<file path="config.mk">
export PLATFORM = asap7
export DESIGN_NAME = fp_addsub_pipe
export DESIGN_NICKNAME = d
export VERILOG_FILES = /design/src/rtl/fp_addsub_pipe.sv
export SDC_FILE = /design/constraint.sdc
export NUM_CORES = 1
export LEC_CHECK = 0
export ABC_AREA = 0
export BUFFER_PORTS_ARGS = -buffer_cell BUFx2_ASAP7_75t_R
export CAP_MARGIN = 20
export CORE_UTILIZATION = 57
export CORNER = TC
export DETAILED_ROUTE_END_ITERATION = 6
export GPL_TIMING_DRIVEN = 0
export PLACE_DENSITY = 0.8
export SYNTH_ARGS = -nofsm -noshare
export SYNTH_HDL_FRONTEND = slang
export SYNTH_SLANG_ARGS = --single-unit
</file>
<file path="constraint.sdc">
# times in ps, capacitances in fF
create_clock -name clk -period 680 [get_ports clk]
set_input_delay 68 -clock clk [delete_from_list [all_inputs] [get_ports clk]]
set_output_delay 68 -clock clk [all_outputs]
set_load 2 [all_outputs]
</file>
<file path="src/rtl/fp_addsub_pipe.sv">
// Four-stage pipelined floating-point adder/subtractor with generic EXP_W/MAN_W.
// Define FP_ADDSUB_RNE_EN for round-to-nearest-even; otherwise truncate and saturate on overflow.
module fp_addsub_pipe #(
  parameter int EXP_W = 8,
  parameter int MAN_W = 23
) (
  input  logic                 clk,
  input  logic                 rst_n,
  input  logic                 in_valid,
  output logic                 in_ready,
  input  logic [EXP_W+MAN_W:0] a,
  input  logic [EXP_W+MAN_W:0] b,
  input  logic                 sub,
  output logic                 out_valid,
  input  logic                 out_ready,
  output logic [EXP_W+MAN_W:0] c,
  output logic [3:0]           flags
);
  localparam int W   = 1 + EXP_W + MAN_W;
  localparam int SW  = MAN_W + 4;
  localparam int LZW = $clog2(SW + 2);
  localparam int XW  = EXP_W + LZW + 1;
  localparam logic [W-1:0]  QNAN = {1'b0, {EXP_W{1'b1}}, 1'b1, {(MAN_W-1){1'b0}}};
  localparam logic [XW-1:0] EMAX = XW'({EXP_W{1'b1}});

  // Valid/ready: a transfer occurs on a rising edge where valid && ready. Every stage
  // advances together when the output register is empty or being drained, so in_ready
  // follows out_ready combinationally and a stalled result stays frozen on c/flags.
  logic adv;
  logic out_valid_q;
  assign adv      = !out_valid_q || out_ready;
  assign in_ready = adv;

  logic             sa, sb, a_zero, b_zero, a_inf, b_inf, a_nan, b_nan, any_nan, inf_clash, swap;
  logic [EXP_W-1:0] ea, eb;
  logic [MAN_W-1:0] fa, fb;
  logic [MAN_W:0]   ma, mb;
  assign sa        = a[W-1];
  assign sb        = b[W-1] ^ sub;
  assign ea        = a[W-2:MAN_W];
  assign eb        = b[W-2:MAN_W];
  assign fa        = a[MAN_W-1:0];
  assign fb        = b[MAN_W-1:0];
  assign a_zero    = (ea == '0);
  assign b_zero    = (eb == '0);
  assign a_inf     = (&ea) && (fa == '0);
  assign b_inf     = (&eb) && (fb == '0);
  assign a_nan     = (&ea) && (fa != '0);
  assign b_nan     = (&eb) && (fb != '0);
  assign any_nan   = a_nan | b_nan;
  assign inf_clash = a_inf & b_inf & (sa ^ sb);
  // Subnormals are flushed by dropping the hidden bit and fraction together.
  assign ma        = a_zero ? '0 : {1'b1, fa};
  assign mb        = b_zero ? '0 : {1'b1, fb};
  assign swap      = {eb, b_zero ? '0 : fb} > {ea, a_zero ? '0 : fa};

  logic             s1_v_q, s1_sx_q, s1_sy_q, s1_spec_q, s1_inv_q;
  logic [EXP_W-1:0] s1_ex_q, s1_ey_q;
  logic [MAN_W:0]   s1_mx_q, s1_my_q;
  logic [W-1:0]     s1_sval_q;
  always_ff @(posedge clk or negedge rst_n) begin
    if (!rst_n) begin
      s1_v_q <= 1'b0; s1_sx_q <= 1'b0; s1_sy_q <= 1'b0; s1_spec_q <= 1'b0; s1_inv_q <= 1'b0;
      s1_ex_q <= '0; s1_ey_q <= '0; s1_mx_q <= '0; s1_my_q <= '0; s1_sval_q <= '0;
    end else if (adv) begin
      s1_v_q    <= in_valid;
      s1_sx_q   <= swap ? sb : sa;
      s1_sy_q   <= swap ? sa : sb;
      s1_ex_q   <= swap ? eb : ea;
      s1_ey_q   <= swap ? ea : eb;
      s1_mx_q   <= swap ? mb : ma;
      s1_my_q   <= swap ? ma : mb;
      s1_spec_q <= any_nan | a_inf | b_inf;
      s1_inv_q  <= inf_clash & ~any_nan;
      s1_sval_q <= (any_nan | inf_clash) ? QNAN : {swap ? sb : sa, {EXP_W{1'b1}}, {MAN_W{1'b0}}};
    end
  end

  logic [EXP_W-1:0] d;
  logic [2*SW-1:0]  wide;
  logic [SW-1:0]    al_d;
  assign d    = s1_ex_q - s1_ey_q;
  assign wide = {s1_my_q, 3'b000, {SW{1'b0}}} >> d;
  always_comb begin
    if (32'(d) >= 32'(MAN_W + 3)) al_d = {{(SW-1){1'b0}}, |s1_my_q};
    else                          al_d = {wide[2*SW-1:SW+1], wide[SW] | (|wide[SW-1:0])};
  end

  logic             s2_v_q, s2_sx_q, s2_esub_q, s2_zs_q, s2_spec_q, s2_inv_q;
  logic [EXP_W-1:0] s2_ex_q;
  logic [SW-1:0]    s2_mx_q, s2_my_q;
  logic [W-1:0]     s2_sval_q;
  always_ff @(posedge clk or negedge rst_n) begin
    if (!rst_n) begin
      s2_v_q <= 1'b0; s2_sx_q <= 1'b0; s2_esub_q <= 1'b0; s2_zs_q <= 1'b0; s2_spec_q <= 1'b0;
      s2_inv_q <= 1'b0; s2_ex_q <= '0; s2_mx_q <= '0; s2_my_q <= '0; s2_sval_q <= '0;
    end else if (adv) begin
      s2_v_q    <= s1_v_q;
      s2_sx_q   <= s1_sx_q;
      s2_esub_q <= s1_sx_q ^ s1_sy_q;
      s2_zs_q   <= s1_sx_q & s1_sy_q;
      s2_ex_q   <= s1_ex_q;
      s2_mx_q   <= {s1_mx_q, 3'b000};
      s2_my_q   <= al_d;
      s2_spec_q <= s1_spec_q;
      s2_inv_q  <= s1_inv_q;
      s2_sval_q <= s1_sval_q;
    end
  end

  function automatic logic [LZW-1:0] lzc(input logic [SW:0] v);
    lzc = LZW'(SW + 1);
    for (int i = 0; i <= SW; i++) if (v[i]) lzc = LZW'(SW - i);
  endfunction

  logic [SW:0] sum_d;
  assign sum_d = s2_esub_q ? ({1'b0, s2_mx_q} - {1'b0, s2_my_q})
                           : ({1'b0, s2_mx_q} + {1'b0, s2_my_q});

  logic             s3_v_q, s3_sx_q, s3_zs_q, s3_spec_q, s3_inv_q;
  logic [EXP_W-1:0] s3_ex_q;
  logic [SW:0]      s3_sum_q;
  logic [LZW-1:0]   s3_lz_q;
  logic [W-1:0]     s3_sval_q;
  always_ff @(posedge clk or negedge rst_n) begin
    if (!rst_n) begin
      s3_v_q <= 1'b0; s3_sx_q <= 1'b0; s3_zs_q <= 1'b0; s3_spec_q <= 1'b0; s3_inv_q <= 1'b0;
      s3_ex_q <= '0; s3_sum_q <= '0; s3_lz_q <= '0; s3_sval_q <= '0;
    end else if (adv) begin
      s3_v_q    <= s2_v_q;
      s3_sx_q   <= s2_sx_q;
      s3_zs_q   <= s2_zs_q;
      s3_ex_q   <= s2_ex_q;
      s3_sum_q  <= sum_d;
      s3_lz_q   <= lzc(sum_d);
      s3_spec_q <= s2_spec_q;
      s3_inv_q  <= s2_inv_q;
      s3_sval_q <= s2_sval_q;
    end
  end

  logic [SW-1:0]    norm;
  logic [XW-1:0]    en, er;
  logic             rup, inexact;
  logic [MAN_W+1:0] rm;
  logic [MAN_W-1:0] frac;
  logic [W-1:0]     c_d;
  logic [3:0]       flags_d;
  always_comb begin
    // The hidden bit normally sits at SW-1, one below the carry position.
    if (s3_sum_q[SW]) begin
      norm = {s3_sum_q[SW:2], |s3_sum_q[1:0]};
      en   = XW'(s3_ex_q) + XW'(1);
    end else begin
      norm = s3_sum_q[SW-1:0] << (s3_lz_q - LZW'(1));
      en   = XW'(s3_ex_q) - XW'(s3_lz_q) + XW'(1);
    end
    inexact = |norm[2:0];
`ifdef FP_ADDSUB_RNE_EN
    rup = norm[2] & (norm[3] | norm[1] | norm[0]);
`else
    rup = 1'b0;
`endif
    rm      = {1'b0, norm[SW-1:3]} + (MAN_W+2)'(rup);
    frac    = rm[MAN_W+1] ? rm[MAN_W:1] : rm[MAN_W-1:0];
    er      = en + XW'(rm[MAN_W+1]);
    c_d     = {s3_sx_q, er[EXP_W-1:0], frac};
    flags_d = {3'b000, inexact};
    if (s3_spec_q) begin
      c_d     = s3_sval_q;
      flags_d = {s3_inv_q, 3'b000};
    end else if (s3_sum_q == '0) begin
      c_d     = {s3_zs_q, {(W-1){1'b0}}};
      flags_d = 4'b0000;
    end else if (en[XW-1] || en == '0) begin
      c_d     = {s3_sx_q, {(W-1){1'b0}}};
      flags_d = 4'b0011;
    end else if (er >= EMAX) begin
`ifdef FP_ADDSUB_RNE_EN
      c_d     = {s3_sx_q, {EXP_W{1'b1}}, {MAN_W{1'b0}}};
`else
      c_d     = {s3_sx_q, {(EXP_W-1){1'b1}}, 1'b0, {MAN_W{1'b1}}};
`endif
      flags_d = 4'b0101;
    end
  end

  logic [W-1:0] c_q;
  logic [3:0]   flags_q;
  always_ff @(posedge clk or negedge rst_n) begin
    if (!rst_n) begin
      out_valid_q <= 1'b0;
      c_q         <= '0;
      flags_q     <= '0;
    end else if (adv) begin
      out_valid_q <= s3_v_q;
      c_q         <= c_d;
      flags_q     <= flags_d;
    end
  end

  assign out_valid = out_valid_q;
  assign c         = c_q;
  assign flags     = flags_q;
endmodule
</file>
==> results of run 1 <==
-- worst paths after layout --
check	depth (start not counted)	from	slack, ps	end
max in group asynchronous	6	rst_n	451	s1_mx_q[5]$_DFFE_PN0P_
min	3	out_ready	8	s3_sum_q[15]$_DFFE_PN0P_
min in group asynchronous	3	rst_n	9	s2_mx_q[6]$_DFFE_PN0P_
max reg2reg	19	s3_ex_q[0]$_DFFE_PN0P_	19	c[25]$_DFFE_PN0P_
max	19	s3_ex_q[0]$_DFFE_PN0P_	19	c[25]$_DFFE_PN0P_
min reg2reg	1	s3_v_q$_DFFE_PN0P_	56	out_valid$_DFFE_PN0P_
-- timing repair --
action	4_1_cts	5_1_grt
hold endpoints to repair	26	0
setup buffers	5	2
endpoints found under the setup margin	29	28
pin swaps	2	2
resized for setup	1	6
hold buffers	4	0
-- worst max-delay path, stage by stage, from the launching register on --
cell                     delay (ps)
DFFASRHQNx1_ASAP7_75t_R          55
BUFx2_ASAP7_75t_R                34
AND2x2_ASAP7_75t_R               28
FAx1_ASAP7_75t_R                 20
INVx1_ASAP7_75t_R                19
FAx1_ASAP7_75t_R                 25
INVx1_ASAP7_75t_R                20
FAx1_ASAP7_75t_R                 33
FAx1_ASAP7_75t_R                 64
OR5x1_ASAP7_75t_R                68
AND2x2_ASAP7_75t_R               29
OA21x2_ASAP7_75t_R               26
OA21x2_ASAP7_75t_R               26
OR4x1_ASAP7_75t_R                36
AO21x1_ASAP7_75t_R               23
OA21x2_ASAP7_75t_R               26
BUFx2_ASAP7_75t_R                31
BUFx6f_ASAP7_75t_R               30
AO21x1_ASAP7_75t_R               25
AOI22x1_ASAP7_75t_R              15
-- logic make-up (layout without fill, tap and decap cells) --
| logic type | count (synthesis) | count (layout) |
|---|---|---|
| adder cells (fa/ha/maj) | 46 | 46 |
| flip-flops | 226 | 226 |
| AO/OA/AOI/OAI | 826 | 826 |
| other | 1 | 226 |
| buffers and inverters | 345 | 486 |
| XOR/XNOR | 83 | 83 |
| AND/OR/NAND/NOR | 743 | 743 |
-- report_power, final --
group	switching [uW]	internal [uW]	leakage, uW	total, uW
clock network	147	152	0.00811	298
registers	180	578	0.0393	758
logic	1470	1330	0.185	2800
-- layout make-up --
cell class	instances	area, um^2
tie	226	9.89
clock buffer	18	4.74
clock inverter	6	0.802
buffer	160	13.0
fill	2700	185
inverter	183	8.08
timing repair buffer	119	9.94
tap	166	4.84
multi-input combinational	1698	182
sequential	226	85.7
-- layer usage --
metal  vias to the layer above  wire, um  track usage, %
M1                        8556         -               -
M6                           0         0               0
M3                        2165      4000            33.5
M4                         185       981            2.42
M5                           0       177            2.49
M7                           -         0               0
M2                       13300      2480            34.9
-- through the flow --
step | util (%) | worst slack [ps] | total power, uW | std cells
finish | 63.3 | 18.6 | 3860 | 2802
global route | 63.3 | 1.68 | 3960 | 2802
CTS | 63.3 | 1.80 | 3810 | 2802
detailed placement | 62.0 | -61.8 | 3510 | 2769
global placement | 61.7 | -53.2 | 3480 | 2766
floorplan | - | 2.87 | 3100 | 2495
-- cell usage in the layout, fill, tap and decap left out, drive strengths merged, types with 28 or more instances in the layout --
| cell | instances |
|---|---|
| OA211 | 115 |
| XNOR2 | 54 |
| AO21 | 217 |
| XOR2 | 29 |
| BUF | 297 |
| OR2 | 109 |
| AND2 | 124 |
| OR3 | 77 |
| OAI21 | 60 |
| OA21 | 158 |
| AO22 | 32 |
| TIEHI | 226 |
| NOR2 | 87 |
| OR4 | 33 |
| MAJ | 38 |
| NAND2 | 159 |
| AND4 | 45 |
| AND3 | 70 |
| INV | 188 |
| AO32 | 28 |
| AOI21 | 103 |
| DFFASRHQN | 226 |
-- state kept, by name (all words and copies together) (netlist names), 5 cells and up --
register and count:
c 32, s1_ex_q 8, s1_ey_q 8, s1_mx_q 24, s1_my_q 24, s2_ex_q 8, s2_mx_q 24, s2_my_q 27
s3_ex_q 8, s3_lz_q 5, s3_sum_q 28
==> impl_results.rst, run 1 <==
.. list-table::
   :header-rows: 1

   * - Metric
     - Value
   * - Complex-gate fraction of the synthesized area
     - 32.5%
   * - Worst vdd rail ir drop
     - 0.00520 V
   * - Avg Inst Size Synth
     - 0.127 um^2
   * - Final net count
     - 2705
   * - Top cells by area, synth
     - DFFASRHQNx1_ASAP7_75t_R, AO21x1_ASAP7_75t_R, OA21x2_ASAP7_75t_R, NAND2x1_ASAP7_75t_R, OA211x2_ASAP7_75t_R
   * - Crit end category
     - flip-flop
   * - Standard-cell rows
     - 83
   * - Register area share after synthesis
     - 29.7%
   * - Endpoint required time on the critical path
     - 744 ps
   * - Leading area contributor after synthesis
     - DFFASRHQNx1_ASAP7_75t_R
   * - Initial core utilization
     - 57.3%
   * - # Max-Cap Violations
     - 0
   * - Leak
     - 0.232 uW
   * - Ys Warns
     - 1
   * - Pin count of the biggest net entering global routing
     - 76
   * - Number of diodes added for antenna fixing
     - 0
   * - Buffer type at the clock tree root
     - BUFx8_ASAP7_75t_R
   * - Top cells by count, synth
     - DFFASRHQNx1_ASAP7_75t_R, AO21x1_ASAP7_75t_R, INVx1_ASAP7_75t_R
   * - Share of the synthesized area in the top cell type
     - 29.7%
   * - Most common cell in the netlist
     - DFFASRHQNx1_ASAP7_75t_R
   * - Fraction of the cycle the final worst path needs
     - 97.3%
   * - CP Max Fanout
     - 10
   * - Final weighted congestion in routability-driven placement
     - 0.647
   * - Share of synthesized flip-flops with an asynchronous set or reset
     - 100%
   * - Count of endpoints failing hold in the final timing report
     - 0
   * - Worst hold slack after final layout
     - 8.19 ps
   * - Adder and majority cell fraction of the synthesized area
     - 2.30%
   * - Boundary pin count
     - 107
   * - Overall routed net length
     - 7640 um
   * - Slew Limit Headroom
     - 35.7%
   * - Reg clk slew, reported paths
     - 18 ps
   * - DRC violation count after routing
     - 0
   * - Post-layout min period
     - 661 ps
   * - Fmax
     - 1.51 GHz
   * - Startpoint type of the worst setup path
     - flip-flop
   * - Layout area overhead
     - 10.5%
   * - Unrepaired setup endpoints after global routing
     - false
   * - Routed wire length per instance
     - 2.73 um
   * - Vias post-DR
     - 24200
   * - XOR/XNOR share of the synthesized area
     - 4.64%
   * - Clk_skew
     - 10.7 ps
   * - Total non-filler cell area in the finished layout
     - 319 um^2
   * - Fin. max-slew vios
     - 0
   * - Total of buffers placed on input and output ports
     - 105
   * - Combinational family with the most area after synthesis
     - compound AO/OA/AOI/OAI gates
   * - Placeable core region
     - 503 um^2
   * - Global-route wire length before repair
     - 11500 um
   * - Simple logic cell fraction of the synthesized area
     - 23.6%
   * - DRT iter0 DRCs
     - 697
   * - Summed negative setup slack over all endpoints
     - 0 ps
   * - Cells after Synth
     - 2270
   * - Run status
     - completed
   * - First-pass iteration count of the detailed router
     - 4
   * - Clock sinks
     - 226
   * - Final setup violation count
     - 0
   * - Primary flip-flop cell chosen by synthesis mapping
     - DFFASRHQNx1_ASAP7_75t_R
   * - Distinct cell type count of the synthesized netlist
     - 45
   * - Die extent in y
     - 24.5 um
   * - Total track usage
     - 15.1%
   * - CTS tree
     - built
   * - Clock latency on the worst-skew pair
     - 87 ps
   * - Die Span X
     - 24.5 um
   * - Maximum root-to-sink buffer count
     - 3
   * - Areal power density over the cells
     - 12100 nW/um^2
   * - Synthesis-stage register bit count
     - 226
   * - TritonCTS Buffers
     - 14
   * - Fraction of final layout cells sized beyond drive strength 1
     - 37.0%
   * - Die area
     - 600 um^2
   * - Standard cell area after detailed placement
     - 312 um^2
   * - Total number of H-tree levels
     - 1
   * - Data arrival at the endpoint of the critical path
     - 725 ps
   * - Hold Crit Class
     - in2reg
   * - Vias in the first global route
     - 20900
   * - Via/cell ratio
     - 8.64
   * - Hpwl dp
     - 6170 um
   * - Crit Path Class
     - reg2reg
   * - GRT Residual Overflow
     - 0
   * - Antenna-violating nets left
     - 0
   * - Summed instance area of the synthesized netlist
     - 288 um^2
   * - Worst-margin pin slew
     - 206 ps
(Power assumes the default switching activity.)
==> inputs of run 2 (changes only) <==
--- a/config.mk
+++ b/config.mk
@@ -12,7 +12,7 @@
 export CORNER = TC
 export DETAILED_ROUTE_END_ITERATION = 6
 export GPL_TIMING_DRIVEN = 0
-export PLACE_DENSITY = 0.8
+export PLACE_DENSITY = 0.81
 export SYNTH_ARGS = -nofsm -noshare
 export SYNTH_HDL_FRONTEND = slang
 export SYNTH_SLANG_ARGS = --single-unit
==> impl_results.rst, run 2 (same netlist as run 1, synthesis figures left out) <==
.. list-table::
   :header-rows: 1

   * - Metric
     - Value
   * - Worst vdd rail ir drop
     - 0.00463 V (-11%)
   * - Data arrival at the endpoint of the critical path
     - 725 ps (about the same)
   * - Run status
     - completed
   * - Worst-margin pin slew
     - 198 ps (-8.23 ps)
   * - Number of diodes added for antenna fixing
     - 0 (unchanged)
   * - Total track usage
     - 15.0% (-0.16 points)
   * - Most congested layer reported by global routing
     - M2
   * - Standard-cell rows
     - 83 (unchanged)
   * - Endpoint required time on the critical path
     - 746 ps (+2 ps)
   * - Most common cell after layout, fill and taps aside
     - BUFx2_ASAP7_75t_R
   * - Boundary pin count
     - 107 (unchanged)
   * - Worst slack, placed
     - -60.3 ps (+1.52 ps)
   * - Total of buffers placed on input and output ports
     - 105 (unchanged)
   * - Vias post-DR
     - 24000 (-1.0%)
   * - Clock sinks
     - 226 (unchanged)
   * - # Max-Cap Violations
     - 0 (unchanged)
   * - Worst hold slack after final layout
     - 6.61 ps (-1.58 ps)
   * - Clock latency on the worst-skew pair
     - 88 ps (about the same)
   * - Least setup slack across all paths after layout
     - 20.8 ps (+2.18 ps)
   * - Summed negative setup slack over all endpoints
     - 0 ps (unchanged)
   * - Placeable core region
     - 503 um^2 (unchanged)
   * - DRT iter0 DRCs
     - 656 (-5.9%)
   * - Die extent in y
     - 24.5 um (unchanged)
   * - Fraction of the cycle the final worst path needs
     - 96.9% (-0.32 points)
   * - Fraction of M2 tracks used by global routing
     - 34.5% (-0.36 points)
   * - Layout area overhead
     - 10.5% (about the same)
   * - Total number of H-tree levels
     - 1 (unchanged)
   * - Count of endpoints failing hold in the final timing report
     - 0 (unchanged)
   * - Routed wire length per instance
     - 2.70 um (-0.97%)
   * - Overall routed net length
     - 7560 um (-1.0%)
   * - Hpwl dp
     - 6100 um (-1.1%)
   * - Crit end category
     - flip-flop
   * - TritonCTS Buffers
     - 14 (unchanged)
   * - Clk_skew
     - 10.3 ps (-0.394 ps)
   * - Via/cell ratio
     - 8.55 (-0.98%)
   * - Fmax
     - 1.52 GHz (+0.33%)
   * - Startpoint type of the worst setup path
     - flip-flop
   * - M4 usage
     - 2.52% (+0.10 points)
   * - Buffer type at the clock tree root
     - BUFx8_ASAP7_75t_R
   * - CP Max Fanout
     - 11 (+1)
   * - Final setup violation count
     - 0 (unchanged)
   * - First-pass iteration count of the detailed router
     - 6 (+2)
   * - Fraction of final layout cells sized beyond drive strength 1
     - 37.0% (about the same)
   * - Pin count of the biggest net entering global routing
     - 83 (+9.2%)
   * - M3 usage in global routing
     - 32.9% (-0.63 points)
   * - Leak
     - 0.232 uW (about the same)
   * - Unrepaired setup endpoints after global routing
     - false
   * - Reg clk slew, reported paths
     - 19 ps (about the same)
   * - Final net count
     - 2705 (unchanged)
   * - Maximum root-to-sink buffer count
     - 3 (unchanged)
   * - Post-layout min period
     - 659 ps (-2.18 ps)
   * - CTS tree
     - built
   * - Count of filler cells inserted in the layout
     - 2653 (-1.7%)
   * - Vias in the first global route
     - 20900 (-0.24%)
   * - Hold Crit Class
     - in2async
   * - Die area
     - 600 um^2 (unchanged)
   * - DRC violation count after routing
     - 0 (unchanged)
   * - Slew Limit Headroom
     - 38.2% (+2.6 points)
   * - Fin. max-slew vios
     - 0 (unchanged)
   * - Final weighted congestion in routability-driven placement
     - 0.653 (+0.82%)
   * - Crit Path Class
     - reg2reg
   * - Initial core utilization
     - 57.3% (unchanged)
   * - Commonest cells after routing, fill and taps aside
     - BUFx2_ASAP7_75t_R, DFFASRHQNx1_ASAP7_75t_R, TIEHIx1_ASAP7_75t_R
   * - GRT Residual Overflow
     - 0 (unchanged)
   * - Die Span X
     - 24.5 um (unchanged)
   * - Max reg flops
     - 32 (unchanged)
   * - Global-route wire length before repair
     - 11500 um (-0.81%)
   * - Areal power density over the cells
     - 12100 nW/um^2 (about the same)
   * - Antenna-violating nets left
     - 0 (unchanged)
run 2: changes by cell type in the layout (fill, tap and decap cells not counted), sizes merged:
cell,previous run,this run
INV,188,186
CKINVDC,1,2
run 2: worst paths after layout:
check,start,endpoint,slack (ps),cells past startpoint
setup reg to reg,s3_lz_q[0]$_DFFE_PN0P_,c[25]$_DFFE_PN0P_,21,20
setup / recovery,s3_lz_q[0]$_DFFE_PN0P_,c[25]$_DFFE_PN0P_,21,20
hold reg to reg,s2_zs_q$_DFFE_PN0P_,s3_zs_q$_DFFE_PN0P_,56,1
min in group clk,out_ready,s3_sum_q[12]$_DFFE_PN0P_,12,3
hold / removal,rst_n,c[3]$_DFFE_PN0P_,7,3
max in group asynchronous,rst_n,s1_my_q[5]$_DFFE_PN0P_,462,5
run 2: worst max-delay path: stages (launching register included):
cell	delay, ps
DFFASRHQNx1_ASAP7_75t_R	71
INVx2_ASAP7_75t_R	17
BUFx6f_ASAP7_75t_R	23
AND2x2_ASAP7_75t_R	23
FAx1_ASAP7_75t_R	17
INVx1_ASAP7_75t_R	20
FAx1_ASAP7_75t_R	20
INVx1_ASAP7_75t_R	20
FAx1_ASAP7_75t_R	27
FAx1_ASAP7_75t_R	73
OR5x1_ASAP7_75t_R	66
AND2x2_ASAP7_75t_R	28
OA21x2_ASAP7_75t_R	26
OA21x2_ASAP7_75t_R	26
OR4x1_ASAP7_75t_R	35
AO21x1_ASAP7_75t_R	23
OA21x2_ASAP7_75t_R	26
BUFx3_ASAP7_75t_R	28
BUFx6f_ASAP7_75t_R	24
AO21x1_ASAP7_75t_R	23
AOI22x1_ASAP7_75t_R	15
run 2: cell type report:
cell class	count	area, um^2	share of cell area (%)
Multi-Input combinational cell	1698	182	57.0
Sequential cell	226	85.7	26.9
Buffer	161	13.2	4.14
Tie cell	226	9.89	3.10
Timing Repair Buffer	118	9.51	2.98
Inverter	183	8.03	2.52
Tap cell	166	4.84	1.52
Clock buffer	18	4.81	1.51
Clock inverter	5	0.977	0.307
run 2: metal layers:
| metal | wire length, um | share of wire, % |
|---|---|---|
| M2 | 2380 | 31 |
| M3 | 3930 | 52 |
| M4 | 1050 | 14 |
| M5 | 201 | 2.7 |
| M6 | 0 | 0 |
| M7 | 0 | 0 |
run 2: timing repair:
item                       in CTS  in global routing
resized for setup               2                  8
setup endpoints to repair      29                 27
hold buffers                    4                  0
setup buffers                   6                  0
gates cloned                    0                  1
pin swaps                       2                  2
hold endpoints to repair       35                  0
run 2: power by group:
| part | leakage, uW | total (uW) | internal [uW] | switching (uW) |
|---|---|---|---|---|
| combinational | 0.185 | 2800 | 1340 | 1460 |
| sequential | 0.0393 | 756 | 579 | 177 |
| clock | 0.00820 | 300 | 154 | 147 |
| total | 0.232 | 3860 | 2070 | 1790 |
run 2: through the flow:
step                      power, uW  std cells  util, %  instance area, um^2
after floorplan                3100       2495        -                  298
after detailed placement       3500       2768     61.9                  312
final                          3860       2801     63.3                  319
after global placement         3470       2766     61.7                  311
after CTS                      3810       2801     63.2                  318
after global routing           3960       2801     63.3                  319
==> inputs of run 3 (changes only) <==
--- a/config.mk
+++ b/config.mk
@@ -6,7 +6,7 @@
 export NUM_CORES = 1
 export LEC_CHECK = 0
 export ABC_AREA = 0
-export BUFFER_PORTS_ARGS = -buffer_cell BUFx2_ASAP7_75t_R
+export BUFFER_PORTS_ARGS = -buffer_cell BUFx4_ASAP7_75t_R
 export CAP_MARGIN = 20
 export CORE_UTILIZATION = 57
 export CORNER = TC
==> impl_results.rst, run 3 (same netlist as run 1, synthesis figures left out) <==
.. list-table::
   :header-rows: 1

   * - Metric
     - Value
   * - Max reg flops
     - 32 (unchanged)
   * - Total track usage
     - 15.2% (+0.19 points)
   * - Die Span X
     - 24.5 um (unchanged)
   * - Clock latency on the worst-skew pair
     - 87 ps (about the same)
   * - Number of buffer and inverter instances along the worst setup path
     - 6 (unchanged)
   * - Via/cell ratio
     - 8.56 (about the same)
   * - First-pass iteration count of the detailed router
     - 6 (unchanged)
   * - Number of diodes added for antenna fixing
     - 0 (unchanged)
   * - Die extent in y
     - 24.5 um (unchanged)
   * - Count of endpoints failing hold in the final timing report
     - 0 (unchanged)
   * - Non-Filler Instances
     - 2799 (-0.071%)
   * - Startpoint type of the worst setup path
     - flip-flop
   * - Top delay family on crit path
     - simple AND/OR/NAND/NOR gates
   * - Clock sinks
     - 226 (unchanged)
   * - TritonCTS Buffers
     - 14 (unchanged)
   * - Crit Path Class
     - reg2reg
   * - CTS tree
     - built
   * - Fin. max-slew vios
     - 0 (unchanged)
   * - GRT Residual Overflow
     - 0 (unchanged)
   * - Fmax
     - 1.50 GHz (-0.87%)
   * - Final weighted congestion in routability-driven placement
     - 0.652 (-0.18%)
   * - Vias in the first global route
     - 21200 (+1.4%)
   * - Placeable core region
     - 503 um^2 (unchanged)
   * - Cells after DPL
     - 2768 (unchanged)
   * - Final net count
     - 2702 (-0.11%)
   * - Hold Crit Class
     - in2reg
   * - Worst-margin pin slew
     - 205 ps (+7.65 ps)
   * - Detail Route M3 WL
     - 3950 um (+0.51%)
   * - Leak
     - 0.238 uW (+2.2%)
   * - Global-route wire length before repair
     - 11600 um (+1.0%)
   * - Crit end category
     - flip-flop
   * - Overall power of the completed layout
     - 3870 uW (+0.42%)
   * - Die area
     - 600 um^2 (unchanged)
   * - Maximum root-to-sink buffer count
     - 3 (unchanged)
   * - Run status
     - completed
   * - DRC violation count after routing
     - 0 (unchanged)
   * - Slew Limit Headroom
     - 35.8% (-2.4 points)
   * - Data arrival at the endpoint of the critical path
     - 729 ps (+4 ps)
   * - Fraction of final layout cells sized beyond drive strength 1
     - 36.9% (-0.048 points)
   * - Fraction of the cycle the final worst path needs
     - 97.8% (+0.86 points)
   * - Pin count of the biggest net entering global routing
     - 90 (+8.4%)
   * - Total number of H-tree levels
     - 1 (unchanged)
   * - Overall routed net length
     - 7620 um (+0.78%)
   * - Areal power density over the cells
     - 12100 nW/um^2 (-0.35%)
   * - Crit-path max cell delay
     - 67 ps (-6 ps)
   * - DRT iter0 DRCs
     - 751 (+14%)
   * - Critical-path cell with the highest stage delay
     - OR5x1_ASAP7_75t_R
   * - Sum of routed wire segments on M2
     - 2440 um (+2.5%)
   * - Buffer type at the clock tree root
     - BUFx8_ASAP7_75t_R
   * - Worst vdd rail ir drop
     - 0.00487 V (+5.1%)
   * - Endpoint required time on the critical path
     - 744 ps (-2 ps)
   * - Routed wire length per instance
     - 2.72 um (+0.85%)
   * - Post-layout min period
     - 665 ps (+5.82 ps)
   * - Initial core utilization
     - 57.3% (unchanged)
   * - Worst path cell trace
     - INVx2 > BUFx3 > AND2x2 > FAx1 > INVx1 > FAx1 > INVx1 > FAx1 > FAx1 > OR5x1 > AND2x2 > OA21x2 > OA21x2 > OR4x1 > AO21x1 > OA21x2 > BUFx4f > BUFx6f > AO21x1 > AOI22x1
   * - Antenna-violating nets left
     - 0 (unchanged)
   * - Total of buffers placed on input and output ports
     - 105 (unchanged)
   * - Commonest cells after routing, fill and taps aside
     - DFFASRHQNx1_ASAP7_75t_R, TIEHIx1_ASAP7_75t_R, AO21x1_ASAP7_75t_R
   * - Unrepaired setup endpoints after global routing
     - false
   * - Layout area overhead
     - 11.3%
   * - Clk_skew
     - 10.0 ps (-0.269 ps)
   * - CP Max Fanout
     - 11 (unchanged)
   * - Final setup violation count
     - 0 (unchanged)
   * - Count of filler cells inserted in the layout
     - 2652 (-0.038%)
   * - Standard-cell rows
     - 83 (unchanged)
   * - # Max-Cap Violations
     - 0 (unchanged)
   * - Boundary pin count
     - 107 (unchanged)
   * - Most prevalent standard cell on the critical path
     - FAx1_ASAP7_75t_R
   * - Vias post-DR
     - 24000 (-0.0042%)
   * - Routed wl M4
     - 990 um (-5.7%)
   * - Hpwl dp
     - 6180 um (+1.2%)
   * - Reg clk slew, reported paths
     - 23 ps (+3 ps)
## run 3: cell types whose count changed in the layout (fill, tap and decap cells not counted), sizes merged
cell     before  now
INV         186  188
CKINVDC       2    1
BUF         297  294
## run 3: through the flow
| stage | TNS [ps] | util (%) | instance area (um^2) | hold slack (ps) | worst slack (ps) |
|---|---|---|---|---|---|
| 2_1_floorplan | 0 | - | 298 | 46.8 | 2.87 |
| 3_3_place_gp | -1183 | 62.3 | 314 | 54.7 | -53.5 |
| 3_5_place_dp | -1661 | 62.5 | 315 | 54.7 | -70.5 |
| 4_1_cts | 0 | 63.7 | 321 | 6.04 | 5.85 |
| 5_1_grt | 0 | 63.8 | 321 | 6.10 | 2.10 |
| 6_report | 0 | 63.8 | 321 | 9.15 | 15.0 |
## run 3: layout make-up
| cell class | count | area [um^2] | share of cell area (%) |
|---|---|---|---|
| timing repair buffer | 115 | 12.3 | 3.83 |
| clock inverter | 6 | 0.831 | 0.259 |
| tap | 166 | 4.84 | 1.51 |
| tie | 226 | 9.89 | 3.08 |
| sequential | 226 | 85.7 | 26.7 |
| clock buffer | 18 | 4.65 | 1.45 |
| buffer | 161 | 13.2 | 4.10 |
| inverter | 183 | 8.03 | 2.50 |
| multi-input combinational | 1698 | 182 | 56.6 |
## run 3: layer usage
metal	part of all wire, %	GRT usage [%]	vias to the layer above
M1	-	-	8550
M2	32	34.4	13100
M3	52	33.2	2139
M4	13	2.67	213
M5	3.2	3.28	2
M6	0.013	0	0
M7	0	0	-
## run 3: worst reg2reg max path: stages (launching register included)
cell and delay [ps]:
DFFASRHQNx1_ASAP7_75t_R 66, INVx2_ASAP7_75t_R 13, BUFx3_ASAP7_75t_R 28, AND2x2_ASAP7_75t_R 28
FAx1_ASAP7_75t_R 20, INVx1_ASAP7_75t_R 19, FAx1_ASAP7_75t_R 23, INVx1_ASAP7_75t_R 19
FAx1_ASAP7_75t_R 34, FAx1_ASAP7_75t_R 66, OR5x1_ASAP7_75t_R 67, AND2x2_ASAP7_75t_R 29
OA21x2_ASAP7_75t_R 26, OA21x2_ASAP7_75t_R 26, OR4x1_ASAP7_75t_R 37, AO21x1_ASAP7_75t_R 24
OA21x2_ASAP7_75t_R 27, BUFx4f_ASAP7_75t_R 26, BUFx6f_ASAP7_75t_R 24, AO21x1_ASAP7_75t_R 25
AOI22x1_ASAP7_75t_R 16
## run 3: repair_timing
action                                  CTS  global route
cloned                                    0             1
setup buffers                             5             0
resized for setup                         3             6
endpoints found under the setup margin   29            28
hold buffers                              1             1
endpoints found under the hold margin    37             1
pin swaps                                 2             2
## run 3: worst paths after layout
kind	startpoint	end	slack (ps)	depth (start not counted)
worst max-delay path	s3_lz_q[0]$_DFFE_PN0P_	c[25]$_DFFE_PN0P_	15	20
worst min-delay path	out_ready	s3_sum_q[12]$_DFFE_PN0P_	9	3
worst max register to register	s3_lz_q[0]$_DFFE_PN0P_	c[25]$_DFFE_PN0P_	15	20
worst min register to register	s3_v_q$_DFFE_PN0P_	out_valid$_DFFE_PN0P_	55	1
max in group asynchronous	rst_n	s1_my_q[2]$_DFFE_PN0P_	436	5
min in group asynchronous	rst_n	c[2]$_DFFE_PN0P_	16	3
## run 3: power breakdown
group / internal (uW) / switching [uW]
clock: 148 / 146
sequential: 579 / 180
combinational: 1350 / 1470
